==> src/rtl/ip_packet_pkg.sv <==
// ============================================================================
// Module      : ip_packet_pkg
// Description : Frame layout constants and the receive state encoding shared
//               by the IP packet transmitter and receiver.
// Revision    : 1.0 - initial release
// ============================================================================
`default_nettype none

package ip_packet_pkg;

    localparam int ETH_HDR_SIZE_BYTES   = 14;
    localparam int IP_HDR_SIZE_BYTES    = 20;
    localparam int FRAME_CHECKSUM_BYTES = 4;
    localparam int DATA_SIZE_BYTES      = 26;

    localparam logic [15:0] ETH_TYPE_IPV4  = 16'h0800;
    localparam logic [7:0]  IP_VERSION_IHL = 8'h45;

    typedef enum logic [2:0] {
        RECV_ETH_HDR   = 3'd0,
        RECV_IP_HDR    = 3'd1,
        RECV_USER_DATA = 3'd2,
        DROP           = 3'd3,
        HOLD_RESULT    = 3'd4
    } rx_state_t;

endpackage

`default_nettype wire

==> src/rtl/ip_checksum_accumulator.sv <==
// ============================================================================
// Module      : ip_checksum_accumulator
// Description : One's-complement sum of a byte stream taken as big-endian
//               16-bit words; o_sum already includes the word completed by
//               the current byte.
// Revision    : 1.0 - initial release
// ============================================================================
`default_nettype none

module ip_checksum_accumulator (
    input  logic        clk,
    input  logic        rst,
    input  logic [7:0]  i_data,
    input  logic        i_valid,
    input  logic        i_clear,
    output logic [15:0] o_sum
);

    logic        r_odd;
    logic [7:0]  r_hi;
    logic [15:0] r_acc;
    logic [16:0] w_raw;
    logic [15:0] w_folded;

    // End-around carry: a single fold suffices since the wrapped sum cannot overflow again.
    assign w_raw    = {1'b0, r_acc} + {1'b0, r_hi, i_data};
    assign w_folded = w_raw[15:0] + {15'd0, w_raw[16]};
    assign o_sum    = (i_valid && r_odd) ? w_folded : r_acc;

    always_ff @(posedge clk) begin
        if (rst || i_clear) begin
            r_odd <= 1'b0;
            r_hi  <= 8'h00;
            r_acc <= 16'h0000;
        end else if (i_valid) begin
            if (r_odd) begin
                r_acc <= w_folded;
            end else begin
                r_hi <= i_data;
            end
            r_odd <= ~r_odd;
        end
    end

endmodule

`default_nettype wire

==> src/rtl/ip_packet_rx.sv <==
// ============================================================================
// Module      : ip_packet_rx
// Description : Parses Ethernet/IPv4/user-data frames from a byte stream,
//               presents sender MAC/IP and message with valid/accept, and
//               counts dropped frames. Define IP_RX_CHECKSUM_CHECK_EN to
//               also reject frames with a bad IPv4 header checksum.
// Revision    : 1.0 - initial release
// ============================================================================
`default_nettype none

module ip_packet_rx
    import ip_packet_pkg::*;
#(
    parameter int AXI_S_DATA_WIDTH = 8,
    parameter int IP_ADDR_WIDTH    = 32,
    parameter int MAC_ADDR_WIDTH   = 48,
    parameter int ACCEL_DATA_WIDTH = 10,
    parameter int DROP_CNT_WIDTH   = 16
) (
    input  logic                        ACLK,
    input  logic                        ARESET,
    input  logic [MAC_ADDR_WIDTH-1:0]   ACCELERATOR_MAC_ADDRESS,
    input  logic [AXI_S_DATA_WIDTH-1:0] MAC_DATA_IN,
    input  logic                        MAC_DATA_VALID,
    output logic                        MAC_DATA_READY,
    input  logic                        MAC_DATA_LAST,
    input  logic                        MAC_DATA_TUSER,
    output logic [MAC_ADDR_WIDTH-1:0]   SENDER_MAC_ADDRESS,
    output logic [IP_ADDR_WIDTH-1:0]    SENDER_IP_ADDRESS,
    output logic [ACCEL_DATA_WIDTH-1:0] SENDER_MESSAGE,
    output logic                        MESSAGE_VALID,
    input  logic                        MESSAGE_ACCEPT,
    output logic [DROP_CNT_WIDTH-1:0]   FRAMES_DROPPED
);

    localparam logic [7:0] c_ETH_LAST     = 8'(ETH_HDR_SIZE_BYTES - 1);
    localparam logic [7:0] c_IP_LAST      = 8'(IP_HDR_SIZE_BYTES - 1);
    localparam logic [7:0] c_MAC_BYTES    = 8'd6;
    localparam logic [7:0] c_ETH_TYPE_POS = 8'd12;
    localparam logic [7:0] c_IP_SRC_FIRST = 8'd12;
    localparam logic [7:0] c_IP_SRC_END   = 8'd16;
    localparam logic [DROP_CNT_WIDTH-1:0] c_DROP_MAX = '1;

    rx_state_t                   r_state;
    logic [7:0]                  r_cnt;
    logic                        r_bad, r_not_own, r_not_bcast;
    logic [MAC_ADDR_WIDTH-1:0]   r_shadow_mac;
    logic [IP_ADDR_WIDTH-1:0]    r_shadow_ip;
    logic [1:0]                  r_msg_hi;
    logic [7:0]                  r_msg_lo;
    logic                        r_ready, r_valid;
    logic [MAC_ADDR_WIDTH-1:0]   r_sender_mac;
    logic [IP_ADDR_WIDTH-1:0]    r_sender_ip;
    logic [ACCEL_DATA_WIDTH-1:0] r_sender_msg;
    logic [DROP_CNT_WIDTH-1:0]   r_dropped;

    logic                        w_beat, w_eth_type_bad, w_eth_reject, w_ip_ver_bad, w_csum_bad;
    logic [7:0]                  w_cnt_next, w_own_byte;
    logic [DROP_CNT_WIDTH-1:0]   w_drop_next;

    assign w_beat      = MAC_DATA_VALID && r_ready;
    assign w_cnt_next  = (r_cnt == 8'hFF) ? r_cnt : r_cnt + 8'd1;
    assign w_drop_next = (r_dropped == c_DROP_MAX) ? r_dropped : r_dropped + 1'b1;

    always_comb begin
        w_own_byte = 8'h00;
        case (r_cnt[2:0])
            3'd0:    w_own_byte = ACCELERATOR_MAC_ADDRESS[7:0];
            3'd1:    w_own_byte = ACCELERATOR_MAC_ADDRESS[15:8];
            3'd2:    w_own_byte = ACCELERATOR_MAC_ADDRESS[23:16];
            3'd3:    w_own_byte = ACCELERATOR_MAC_ADDRESS[31:24];
            3'd4:    w_own_byte = ACCELERATOR_MAC_ADDRESS[39:32];
            3'd5:    w_own_byte = ACCELERATOR_MAC_ADDRESS[47:40];
            default: w_own_byte = 8'h00;
        endcase
    end

    // Destination is rejected only if it matches neither our address nor broadcast as a whole.
    assign w_eth_type_bad = ((r_cnt == c_ETH_TYPE_POS) && (MAC_DATA_IN != ETH_TYPE_IPV4[15:8])) ||
                            ((r_cnt == c_ETH_LAST)     && (MAC_DATA_IN != ETH_TYPE_IPV4[7:0]));
    assign w_eth_reject   = r_bad || w_eth_type_bad || (r_not_own && r_not_bcast);
    assign w_ip_ver_bad   = (r_cnt == 8'd0) && (MAC_DATA_IN != IP_VERSION_IHL);

`ifdef IP_RX_CHECKSUM_CHECK_EN
    logic [15:0] w_csum_sum;

    ip_checksum_accumulator u_csum (
        .clk     (ACLK),
        .rst     (ARESET),
        .i_data  (MAC_DATA_IN),
        .i_valid (w_beat && (r_state == RECV_IP_HDR)),
        .i_clear (r_state != RECV_IP_HDR),
        .o_sum   (w_csum_sum)
    );

    assign w_csum_bad = (r_cnt == c_IP_LAST) && (w_csum_sum != 16'hFFFF);
`else
    assign w_csum_bad = 1'b0;
`endif

    always_ff @(posedge ACLK) begin
        if (ARESET) begin
            r_state      <= RECV_ETH_HDR;
            r_cnt        <= 8'd0;
            r_bad        <= 1'b0;
            r_not_own    <= 1'b0;
            r_not_bcast  <= 1'b0;
            r_shadow_mac <= '0;
            r_shadow_ip  <= '0;
            r_msg_hi     <= 2'd0;
            r_msg_lo     <= 8'd0;
            r_ready      <= 1'b1;
            r_valid      <= 1'b0;
            r_sender_mac <= '0;
            r_sender_ip  <= '0;
            r_sender_msg <= '0;
            r_dropped    <= '0;
        end else begin
            case (r_state)
                RECV_ETH_HDR: if (w_beat) begin
                    if (r_cnt < c_MAC_BYTES) begin
                        if (MAC_DATA_IN != w_own_byte) r_not_own   <= 1'b1;
                        if (MAC_DATA_IN != 8'hFF)      r_not_bcast <= 1'b1;
                    end else if (r_cnt < c_ETH_TYPE_POS) begin
                        r_shadow_mac <= {MAC_DATA_IN, r_shadow_mac[MAC_ADDR_WIDTH-1:8]};
                    end
                    if (w_eth_type_bad) r_bad <= 1'b1;
                    if (MAC_DATA_LAST) begin
                        r_dropped   <= w_drop_next;
                        r_cnt       <= 8'd0;
                        r_bad       <= 1'b0;
                        r_not_own   <= 1'b0;
                        r_not_bcast <= 1'b0;
                    end else if (r_cnt == c_ETH_LAST) begin
                        r_state <= w_eth_reject ? DROP : RECV_IP_HDR;
                        r_cnt   <= 8'd0;
                    end else begin
                        r_cnt <= w_cnt_next;
                    end
                end
                RECV_IP_HDR: if (w_beat) begin
                    if (w_ip_ver_bad) r_bad <= 1'b1;
                    if (r_cnt >= c_IP_SRC_FIRST && r_cnt < c_IP_SRC_END)
                        r_shadow_ip <= {MAC_DATA_IN, r_shadow_ip[IP_ADDR_WIDTH-1:8]};
                    if (MAC_DATA_LAST) begin
                        r_dropped   <= w_drop_next;
                        r_state     <= RECV_ETH_HDR;
                        r_cnt       <= 8'd0;
                        r_bad       <= 1'b0;
                        r_not_own   <= 1'b0;
                        r_not_bcast <= 1'b0;
                    end else if (r_cnt == c_IP_LAST) begin
                        r_state <= (r_bad || w_ip_ver_bad || w_csum_bad) ? DROP : RECV_USER_DATA;
                        r_cnt   <= 8'd0;
                    end else begin
                        r_cnt <= w_cnt_next;
                    end
                end
                RECV_USER_DATA: if (w_beat) begin
                    if (r_cnt == 8'd0) r_msg_hi <= MAC_DATA_IN[1:0];
                    if (r_cnt == 8'd1) r_msg_lo <= MAC_DATA_IN;
                    if (MAC_DATA_LAST) begin
                        r_cnt       <= 8'd0;
                        r_bad       <= 1'b0;
                        r_not_own   <= 1'b0;
                        r_not_bcast <= 1'b0;
                        if (MAC_DATA_TUSER || r_cnt == 8'd0) begin
                            r_dropped <= w_drop_next;
                            r_state   <= RECV_ETH_HDR;
                        end else begin
                            // A two-byte payload ends on the low message byte itself.
                            r_sender_mac <= r_shadow_mac;
                            r_sender_ip  <= r_shadow_ip;
                            r_sender_msg <= {r_msg_hi, (r_cnt == 8'd1) ? MAC_DATA_IN : r_msg_lo};
                            r_valid      <= 1'b1;
                            r_ready      <= 1'b0;
                            r_state      <= HOLD_RESULT;
                        end
                    end else begin
                        r_cnt <= w_cnt_next;
                    end
                end
                DROP: if (w_beat) begin
                    if (MAC_DATA_LAST) begin
                        r_dropped   <= w_drop_next;
                        r_state     <= RECV_ETH_HDR;
                        r_cnt       <= 8'd0;
                        r_bad       <= 1'b0;
                        r_not_own   <= 1'b0;
                        r_not_bcast <= 1'b0;
                    end else begin
                        r_cnt <= w_cnt_next;
                    end
                end
                HOLD_RESULT: if (MESSAGE_ACCEPT) begin
                    r_valid <= 1'b0;
                    r_ready <= 1'b1;
                    r_state <= RECV_ETH_HDR;
                end
                default: r_state <= RECV_ETH_HDR;
            endcase
        end
    end

    assign MAC_DATA_READY     = r_ready;
    assign MESSAGE_VALID      = r_valid;
    assign SENDER_MAC_ADDRESS = r_sender_mac;
    assign SENDER_IP_ADDRESS  = r_sender_ip;
    assign SENDER_MESSAGE     = r_sender_msg;
    assign FRAMES_DROPPED     = r_dropped;

endmodule

`default_nettype wire

==> config.mk <==
export PLATFORM = ihp-sg13g2
export DESIGN_NAME = ip_packet_rx
export DESIGN_NICKNAME = d
export VERILOG_FILES = /design/src/rtl/ip_packet_pkg.sv /design/src/rtl/ip_checksum_accumulator.sv /design/src/rtl/ip_packet_rx.sv
export SDC_FILE = /design/constraint.sdc
export NUM_CORES = 1
export LEC_CHECK = 0
export BUFFER_PORTS_ARGS = -buffer_cell sg13g2_buf_2
export CAP_MARGIN = 20
export CORE_ASPECT_RATIO = 1.1
export CORE_MARGIN = 20
export CORE_UTILIZATION = 51
export CTS_CLUSTER_DIAMETER = 40
export DETAILED_ROUTE_END_ITERATION = 6
export PLACE_DENSITY = 0.82
export SETUP_SLACK_MARGIN = 0.05
export SLEW_MARGIN = 20
export SYNTH_ARGS = -nofsm -noshare
export SYNTH_HDL_FRONTEND = slang
export SYNTH_HIERARCHICAL = 1
export SYNTH_SLANG_ARGS = --single-unit
export TNS_END_PERCENT = 20
==> constraint.sdc <==
create_clock -name ACLK -period 1.5 [get_ports ACLK]
set_input_delay 0.3 -clock ACLK [delete_from_list [all_inputs] [get_ports ACLK]]
set_output_delay 0.3 -clock ACLK [all_outputs]
set_load 0.005 [all_outputs]
==> load_flow_metrics.sql, run 1 <==
INSERT INTO impl_metrics (metric_group, metric, value, unit) VALUES
('logic_synthesis', 'ys_seq_area_share', '56.0', '%'),
('logic_synthesis', 'synthesis.area_per_instance', '16.3', 'um^2'),
('setup_path', 'worstRegToRegCells', '9', ''),
('hold_path', 'hold_path_class', 'in -> reg', ''),
('finish', 'final_core_utilization', '68.9', '%'),
('logic_synthesis', 'synthDistinctLibCells', '38', ''),
('routing', 'dr.pass1.iters', '5', ''),
('die', 'initial_core_utilization', '52.0', '%'),
('timing', 'final_hold_viol_count', '0', ''),
('setup_path', 'timing_worst_setup_path_type', 'reg -> reg', ''),
('routing', 'drt_iter0_markers', '563', ''),
('global_routing', 'number_of_global_route_vias_before_repair', '9117', ''),
('clock_network', 'clock_path_buffers', '3', ''),
('routing', 'remaining_number_of_nets_flagged_by_the_antenna_check_after_routing', '0', ''),
('clock_network', 'cts_htree_levels', '3', ''),
('die', 'fp.coreArea', '35700', 'um^2'),
('logic_synthesis', 'dominant_combinational_cell_family_by_area_after_synthesis', 'simple AND/OR/NAND/NOR gates', ''),
('finish', 'final_design_area_no_fill', '24600', 'um^2'),
('global_routing', 'track_usage', '9.69', '%'),
('placement', 'finalWeightedCongestion', '0.529', ''),
('clock_network', 'clkSinkCount', '212', ''),
('logic_synthesis', 'synthCells', '1136', ''),
('logic_synthesis', 'synth_top_flop_cell', 'dfrbpq_1', ''),
('die', 'floorplan.io_pins', '170', ''),
('setup_path', 'critPathLaunchType', 'flop', ''),
('setup_path', 'worstPathRequired', '1680', 'ps'),
('global_routing', 'global_route.overflow_total', '0', ''),
('finish', 'finalNetCount', '1674', ''),
('finish', 'area.sequential', '10400', 'um^2'),
('timing', 'setup_viol', '0', ''),
('power', 'fraction_of_power_spent_switching_nets', '15.6', '%'),
('job', 'total_of_max_cap_violations', '0', ''),
('clock_network', 'tritoncts', 'built', ''),
('finish', 'area_growth', '32.4', '%'),
('logic_synthesis', 'synth.area.mux_share', '2.17', '%'),
('timing', 'drv_fanout', '0', ''),
('setup_path', 'path_max_fanout', '7', ''),
('die', 'die_area', '53200', 'um^2'),
('timing', 'tightest_slew', '391', 'ps'),
('global_routing', 'maximum_number_of_pins_on_one_net_before_global_route_repair', '9', ''),
('logic_synthesis', 'yosysWarningCount', '3', ''),
('die', 'tapCellCount', '0', ''),
('finish', 'multi_input_comb_area', '7200', 'um^2'),
('routing', 'wire_per_inst', '23.8', 'um'),
('logic_synthesis', 'synthSimpleGateAreaFrac', '22.3', '%'),
('hold_path', 'worstHoldStart', 'MAC_DATA_IN[3]', ''),
('timing', 'fin_crit_sh', '93.4', '%'),
('setup_path', 'regToRegEndpoint', 'FRAMES_DROPPED[4]$_SDFFE_PP0P_', ''),
('finish', 'drive_gt1_share', '19.5', '%'),
('power', 'cell_int_power', '12.7', 'mW'),
('power', 'p_per_area', '613', 'nW/um^2'),
('hold_path', 'hold_path_end', 'r_shadow_mac[43]$_SDFFE_PP0P_', ''),
('timing', 'max-slew-margin-rel', '84.4', '%'),
('routing', 'via_count', '9003', ''),
('timing', 'achievable-frequency', '713', 'MHz'),
('clock_network', 'clk_transition_reported_paths', '20', 'ps'),
('setup_path', 'r2r_setup_slack', '100', 'ps'),
('power', 'power_leakage', '860', 'nW'),
('die', 'die_outline_height', '240', 'um'),
('hold_path', 'min_path_cells', '3', ''),
('clock_network', 'numCtsBuffers', '47', ''),
('clock_network', 'worstSkewPairLatency', '300', 'ps'),
('die', 'row_count', '52', ''),
('timing', 'unrepaired_setup_endpoints_after_global_routing', 'true', ''),
('finish', 'mostFrequentLayoutCells', 'nand2_1 (359), tiehi (212), dfrbpq_1 (210)', ''),
('routing', 'post-route-drc-count', '0', ''),
('status', 'status', 'finished, final reports clean', ''),
('setup_path', 'timing.critical_path.arrival', '1580', 'ps'),
('logic_synthesis', 'yosys_register_bits', '212', ''),
('power', 'p_total', '15.0', 'mW'),
('power', 'clkPwrFrac', '45.9', '%');
[power by group through the flow]
| stage | logic [mW] | registers, mW | clock network [mW] |
|---|---|---|---|
| after floorplan | 0.281 | 7.76 | 0 |
| after global placement | 0.407 | 7.76 | 0 |
| after detailed placement | 0.413 | 7.76 | 0 |
| after CTS | 0.416 | 7.70 | 6.95 |
| after global routing | 0.483 | 7.70 | 7.18 |
| final | 0.435 | 7.70 | 6.91 |
[sequential cells by signal, summed over array words and instances, names as in the netlist, 3 cells and up]
register / count
r_msg_lo: 8
SENDER_MESSAGE: 10
r_shadow_mac: 48
FRAMES_DROPPED: 16
r_shadow_ip: 32
r_state: 3
SENDER_IP_ADDRESS: 32
SENDER_MAC_ADDRESS: 48
r_cnt: 8
[final cells by class]
class                      instances  share of cell area, %
sequential                       212                   42.3
multi-input combinational        808                   29.3
timing repair buffer             314                   11.9
clock buffer                      56                   9.19
tie                              212                   6.26
clock inverter                    21                  0.643
inverter                          17                  0.392
[stage by stage]
step                cells  hold WS, ps
floorplan            1347          267
global placement     1561          281
detailed placement   1561          287
CTS                  1638          207
global route         1640          205
finish               1640          225
[critical path: stages (launching register included)]
cell,delay (ps)
dfrbpq_2,190
nor4_2,150
nand4_1,130
buf_2,140
a221oi_1,180
buf_2,160
buf_2,110
nand2_1,70
xor2_1,110
nor2_1,50
[how the worst max path moves through the flow]
stage                           from                                 end  slack, ps  cells after the start
5_1_grt        r_cnt[4]$_SDFFE_PP0P_      FRAMES_DROPPED[1]$_SDFFE_PP0P_        -20                      9
2_1_floorplan  r_cnt[7]$_SDFFE_PP0P_      FRAMES_DROPPED[3]$_SDFFE_PP0P_         80                      9
4_1_cts        r_cnt[6]$_SDFFE_PP0P_  SENDER_MAC_ADDRESS[9]$_SDFFE_PP0P_          8                     10
3_3_place_gp   r_cnt[7]$_SDFFE_PP0P_      FRAMES_DROPPED[1]$_SDFFE_PP0P_         20                      9
3_5_place_dp   r_cnt[2]$_SDFFE_PP0P_              r_not_own$_SDFFE_PP0P_          2                      8
6_report       r_cnt[4]$_SDFFE_PP0P_      FRAMES_DROPPED[4]$_SDFFE_PP0P_        100                      9
[routing by layer]
| metal | GRT usage (%) | part of all wire, % | vias to the layer above |
|---|---|---|---|
| Metal1 | - | - | 4718 |
| Metal2 | 25.3 | 55 | 4038 |
| Metal3 | 14.4 | 42 | 243 |
| Metal4 | 0.205 | 3.5 | 4 |
| Metal5 | 0 | 0.079 | - |
[what timing repair did]
item | CTS | global route
setup endpoints to repair | 9 | 140
pin swaps | 0 | 8
resized for setup | 2 | 36
endpoints found under the hold margin | 0 | 0
hold buffers | 0 | 0
setup buffers | 0 | 2
[cells in the mapped netlist, types with 10 or more instances]
cell | count | area (um^2)
nand2_1 | 364 | 2640
dfrbpq_1 | 212 | 10400
a21oi_1 | 196 | 1780
buf_1 | 56 | 406
nor2_1 | 50 | 363
buf_2 | 29 | 263
o21ai_1 | 25 | 227
nand3_1 | 23 | 209
mux2_1 | 18 | 327
inv_1 | 15 | 81.6
nor3_1 | 15 | 136
xor2_1 | 14 | 203
nand4_1 | 13 | 142
and2_1 | 10 | 90.7
[cells by family after synthesis]
logic type,after synthesis
compound gates,242
xor+xnor,23
buf+inv,115
flops,212
mux,20
other cells,1
simple gates,523
No activity file was read; power rests on OpenSTA's default activity.
==> run 2: changes to the inputs <==
- CELL_PAD_IN_SITES_DETAIL_PLACEMENT: unset -> 2
- CELL_PAD_IN_SITES_GLOBAL_PLACEMENT: unset -> 2
- CORE_UTILIZATION: 51 -> 38
- PLACE_DENSITY: 0.82 -> 0.87
- clock period: 1.5 -> 1.4 ns (I/O delays scaled with it)
==> run 2 against run 1 <==
The run now ends with setup timing unresolved; power grew 17%; critical path depth is the same; highest routed layer is now Metal4; combinational power grew 36%; first-iteration DRC count shrank 6.4%; cell count grew 3.7%.
==> load_flow_metrics.sql, run 2 (synthesis results as in run 1) <==
INSERT INTO impl_metrics (metric_group, metric, value, unit) VALUES
('timing', 'setup_viol', '68', ''),
('die', 'die_area', '68100', 'um^2'),
('routing', 'post-route-drc-count', '0', ''),
('placement', 'post_placement_setup_slack', '-154', 'ps'),
('status', 'failed_checks', 'setup timing', ''),
('die', 'die_x', '251', 'um'),
('setup_path', 'end_kind', 'flop', ''),
('die', 'row_count', '60', ''),
('status', 'status', 'finished with violations', ''),
('timing', 'drv_fanout', '0', ''),
('die', 'die_outline_height', '272', 'um'),
('global_routing', 'maximum_number_of_pins_on_one_net_before_global_route_repair', '9', ''),
('routing', 'viasPerCell', '5.96', ''),
('routing', 'drt_wl_total', '63.1', 'mm'),
('clock_network', 'tritoncts', 'built', ''),
('global_routing', 'antenna_found_initial', '0', ''),
('timing', 'setup_ws', '-123', 'ps'),
('power', 'vdd_drop_max', '21.5', 'mV'),
('setup_path', 'worstPathRequired', '1600', 'ps'),
('die', 'fp.coreArea', '47700', 'um^2'),
('die', 'floorplan.io_pins', '170', ''),
('clock_network', 'clkSinkCount', '212', ''),
('setup_path', 'timing_worst_setup_path_type', 'reg -> reg', ''),
('clock_network', 'worstSkewPairLatency', '330', 'ps'),
('setup_path', 'worstRegToRegCells', '9', ''),
('routing', 'dr.pass1.iters', '5', ''),
('global_routing', 'number_of_global_route_vias_before_repair', '10400', ''),
('timing', 'fin_crit_sh', '109', '%'),
('finish', 'area_growth', '46.1', '%'),
('die', 'initial_core_utilization', '38.9', '%'),
('timing', 'unrepaired_setup_endpoints_after_global_routing', 'true', ''),
('finish', 'antenna_diodes', '0', ''),
('timing', 'finalCriticalPeriod', '1520', 'ps'),
('finish', 'multi_input_comb_area', '7900', 'um^2'),
('global_routing', 'track_usage', '11.1', '%'),
('hold_path', 'hold_path_class', 'in -> reg', ''),
('setup_path', 'cp_cell_sequence', 'nor2_1 -> nand4_1 -> buf_2 -> buf_2 -> a21oi_2 -> buf_1 -> nand4_1 -> xor2_1 -> nor2_1', ''),
('global_routing', 'grt_first_pass_wirelength', '85.3', 'mm'),
('placement', 'port-buffer-count', '169', ''),
('finish', 'mostFrequentLayoutCell', 'nand2_1', ''),
('finish', 'mostFrequentLayoutCells', 'nand2_1 (287), tiehi (212), dfrbpq_1 (208)', ''),
('setup_path', 'cp_slowest_cell', 'dfrbpq_1', ''),
('routing', 'drt_iter0_markers', '527', ''),
('power', 'p_per_area', '648', 'nW/um^2'),
('hold_path', 'min_path_cells', '4', ''),
('routing', 'wire_per_inst', '37.1', 'um'),
('setup_path', 'crit_path_max_incr_delay', '220', 'ps'),
('timing', 'clock_skew', '24.9', 'ps'),
('placement', 'placed_cells', '1587', ''),
('clock_network', 'numCtsBuffers', '53', ''),
('finish', 'layoutNonFillerInstCount', '1701', ''),
('setup_path', 'timing.critical_path.arrival', '1720', 'ps'),
('finish', 'final_core_utilization', '56.8', '%'),
('routing', 'via_count', '10100', ''),
('finish', 'finalNetCount', '1730', ''),
('finish', 'final.fill_count', '2810', ''),
('timing', 'achievable-frequency', '656', 'MHz'),
('clock_network', 'clock_path_buffers', '3', ''),
('clock_network', 'cts.root.buffer_cell', 'buf_8', ''),
('power', 'power_leakage', '1470', 'nW'),
('setup_path', 'path_max_fanout', '6', ''),
('timing', 'report.final.slew_viol_count', '0', ''),
('timing', 'final_hold_viol_count', '0', ''),
('finish', 'area.sequential', '10400', 'um^2'),
('die', 'tapCellCount', '0', ''),
('power', 'p_total', '17.5', 'mW'),
('routing', 'remaining_number_of_nets_flagged_by_the_antenna_check_after_routing', '0', ''),
('clock_network', 'cts-hold-fix-buffers', '0', ''),
('finish', 'drive_gt1_share', '31.8', '%'),
('placement', 'finalWeightedCongestion', '0.516', ''),
('placement', 'place_hpwl', '37.4', 'mm'),
('global_routing', 'global_route.overflow_total', '0', ''),
('timing', 'max-slew-margin-rel', '88.4', '%'),
('timing', 'tightest_slew', '290', 'ps'),
('clock_network', 'cts_htree_levels', '3', ''),
('setup_path', 'critPathLaunchType', 'flop', ''),
('clock_network', 'clk_transition_reported_paths', '30', 'ps'),
('job', 'total_of_max_cap_violations', '0', '');
## run 2: changes by cell type in the layout (fill, tap and decap cells not counted), sizes merged
cell / before / now
buf: 370 / 428
inv: 38 / 41
## run 2: layout make-up
type,instances,area share (%)
Clock buffer,64,9.59
Clock inverter,24,0.757
Inverter,17,0.389
Multi-Input combinational cell,808,29.2
Sequential cell,212,38.4
Tie cell,212,5.68
Timing Repair Buffer,364,16.0
## run 2: path summary, 6_finish.rpt
| kind | from | to | slack [ps] |
|---|---|---|---|
| hold reg to reg | SENDER_MAC_ADDRESS[17]$_SDFFE_PP0P_ | SENDER_MAC_ADDRESS[17]$_SDFFE_PP0P_ | 290 |
| hold / removal | MESSAGE_ACCEPT | MESSAGE_VALID$_SDFFE_PP0P_ | 210 |
| setup / recovery | r_cnt[2]$_SDFFE_PP0P_ | FRAMES_DROPPED[10]$_SDFFE_PP0P_ | -120 |
| setup reg to reg | r_cnt[2]$_SDFFE_PP0P_ | FRAMES_DROPPED[10]$_SDFFE_PP0P_ | -120 |
## run 2: through the flow
step | cell area (um^2) | hold WS [ps] | TNS, ps
after global routing | 27100 | 188 | -8720
after detailed placement | 22600 | 287 | -2830
after floorplan | 20100 | 267 | 0
after global placement | 22500 | 281 | -195
after CTS | 26100 | 161 | -79.0
final | 27100 | 214 | -1790
## run 2: worst max-delay path, delay by kind of cell (launching register included)
family	cells	cell delay [ps]
simple gates	4	550
buf+inv	3	350
flops	1	220
xor+xnor	1	150
compound gates	1	140
## run 2: per-layer routing
metal / vias up / share of wire (%) / track usage [%] / wire length, um
Metal5: - / 0 / 0 / 0
Metal2: 5096 / 62 / 31.8 / 38800
Metal1: 4846 / - / - / -
Metal4: 0 / 2.6 / 0.141 / 1670
Metal3: 195 / 36 / 14.3 / 22500
## run 2: what timing repair did
action | 4_1_cts | 5_1_grt
setup buffers | 10 | 19
endpoints found under the setup margin | 140 | 199
pin swaps | 38 | 38
resized for setup | 116 | 157
hold endpoints to repair | 0 | 0
## run 2: power by group
| part | total (mW) | internal [mW] | switching (mW) |
|---|---|---|---|
| registers | 8.26 | 8.23 | 0.0219 |
| clock network | 8.69 | 6.00 | 2.70 |
| logic | 0.590 | 0.197 | 0.393 |
| total | 17.5 | 14.4 | 3.11 |
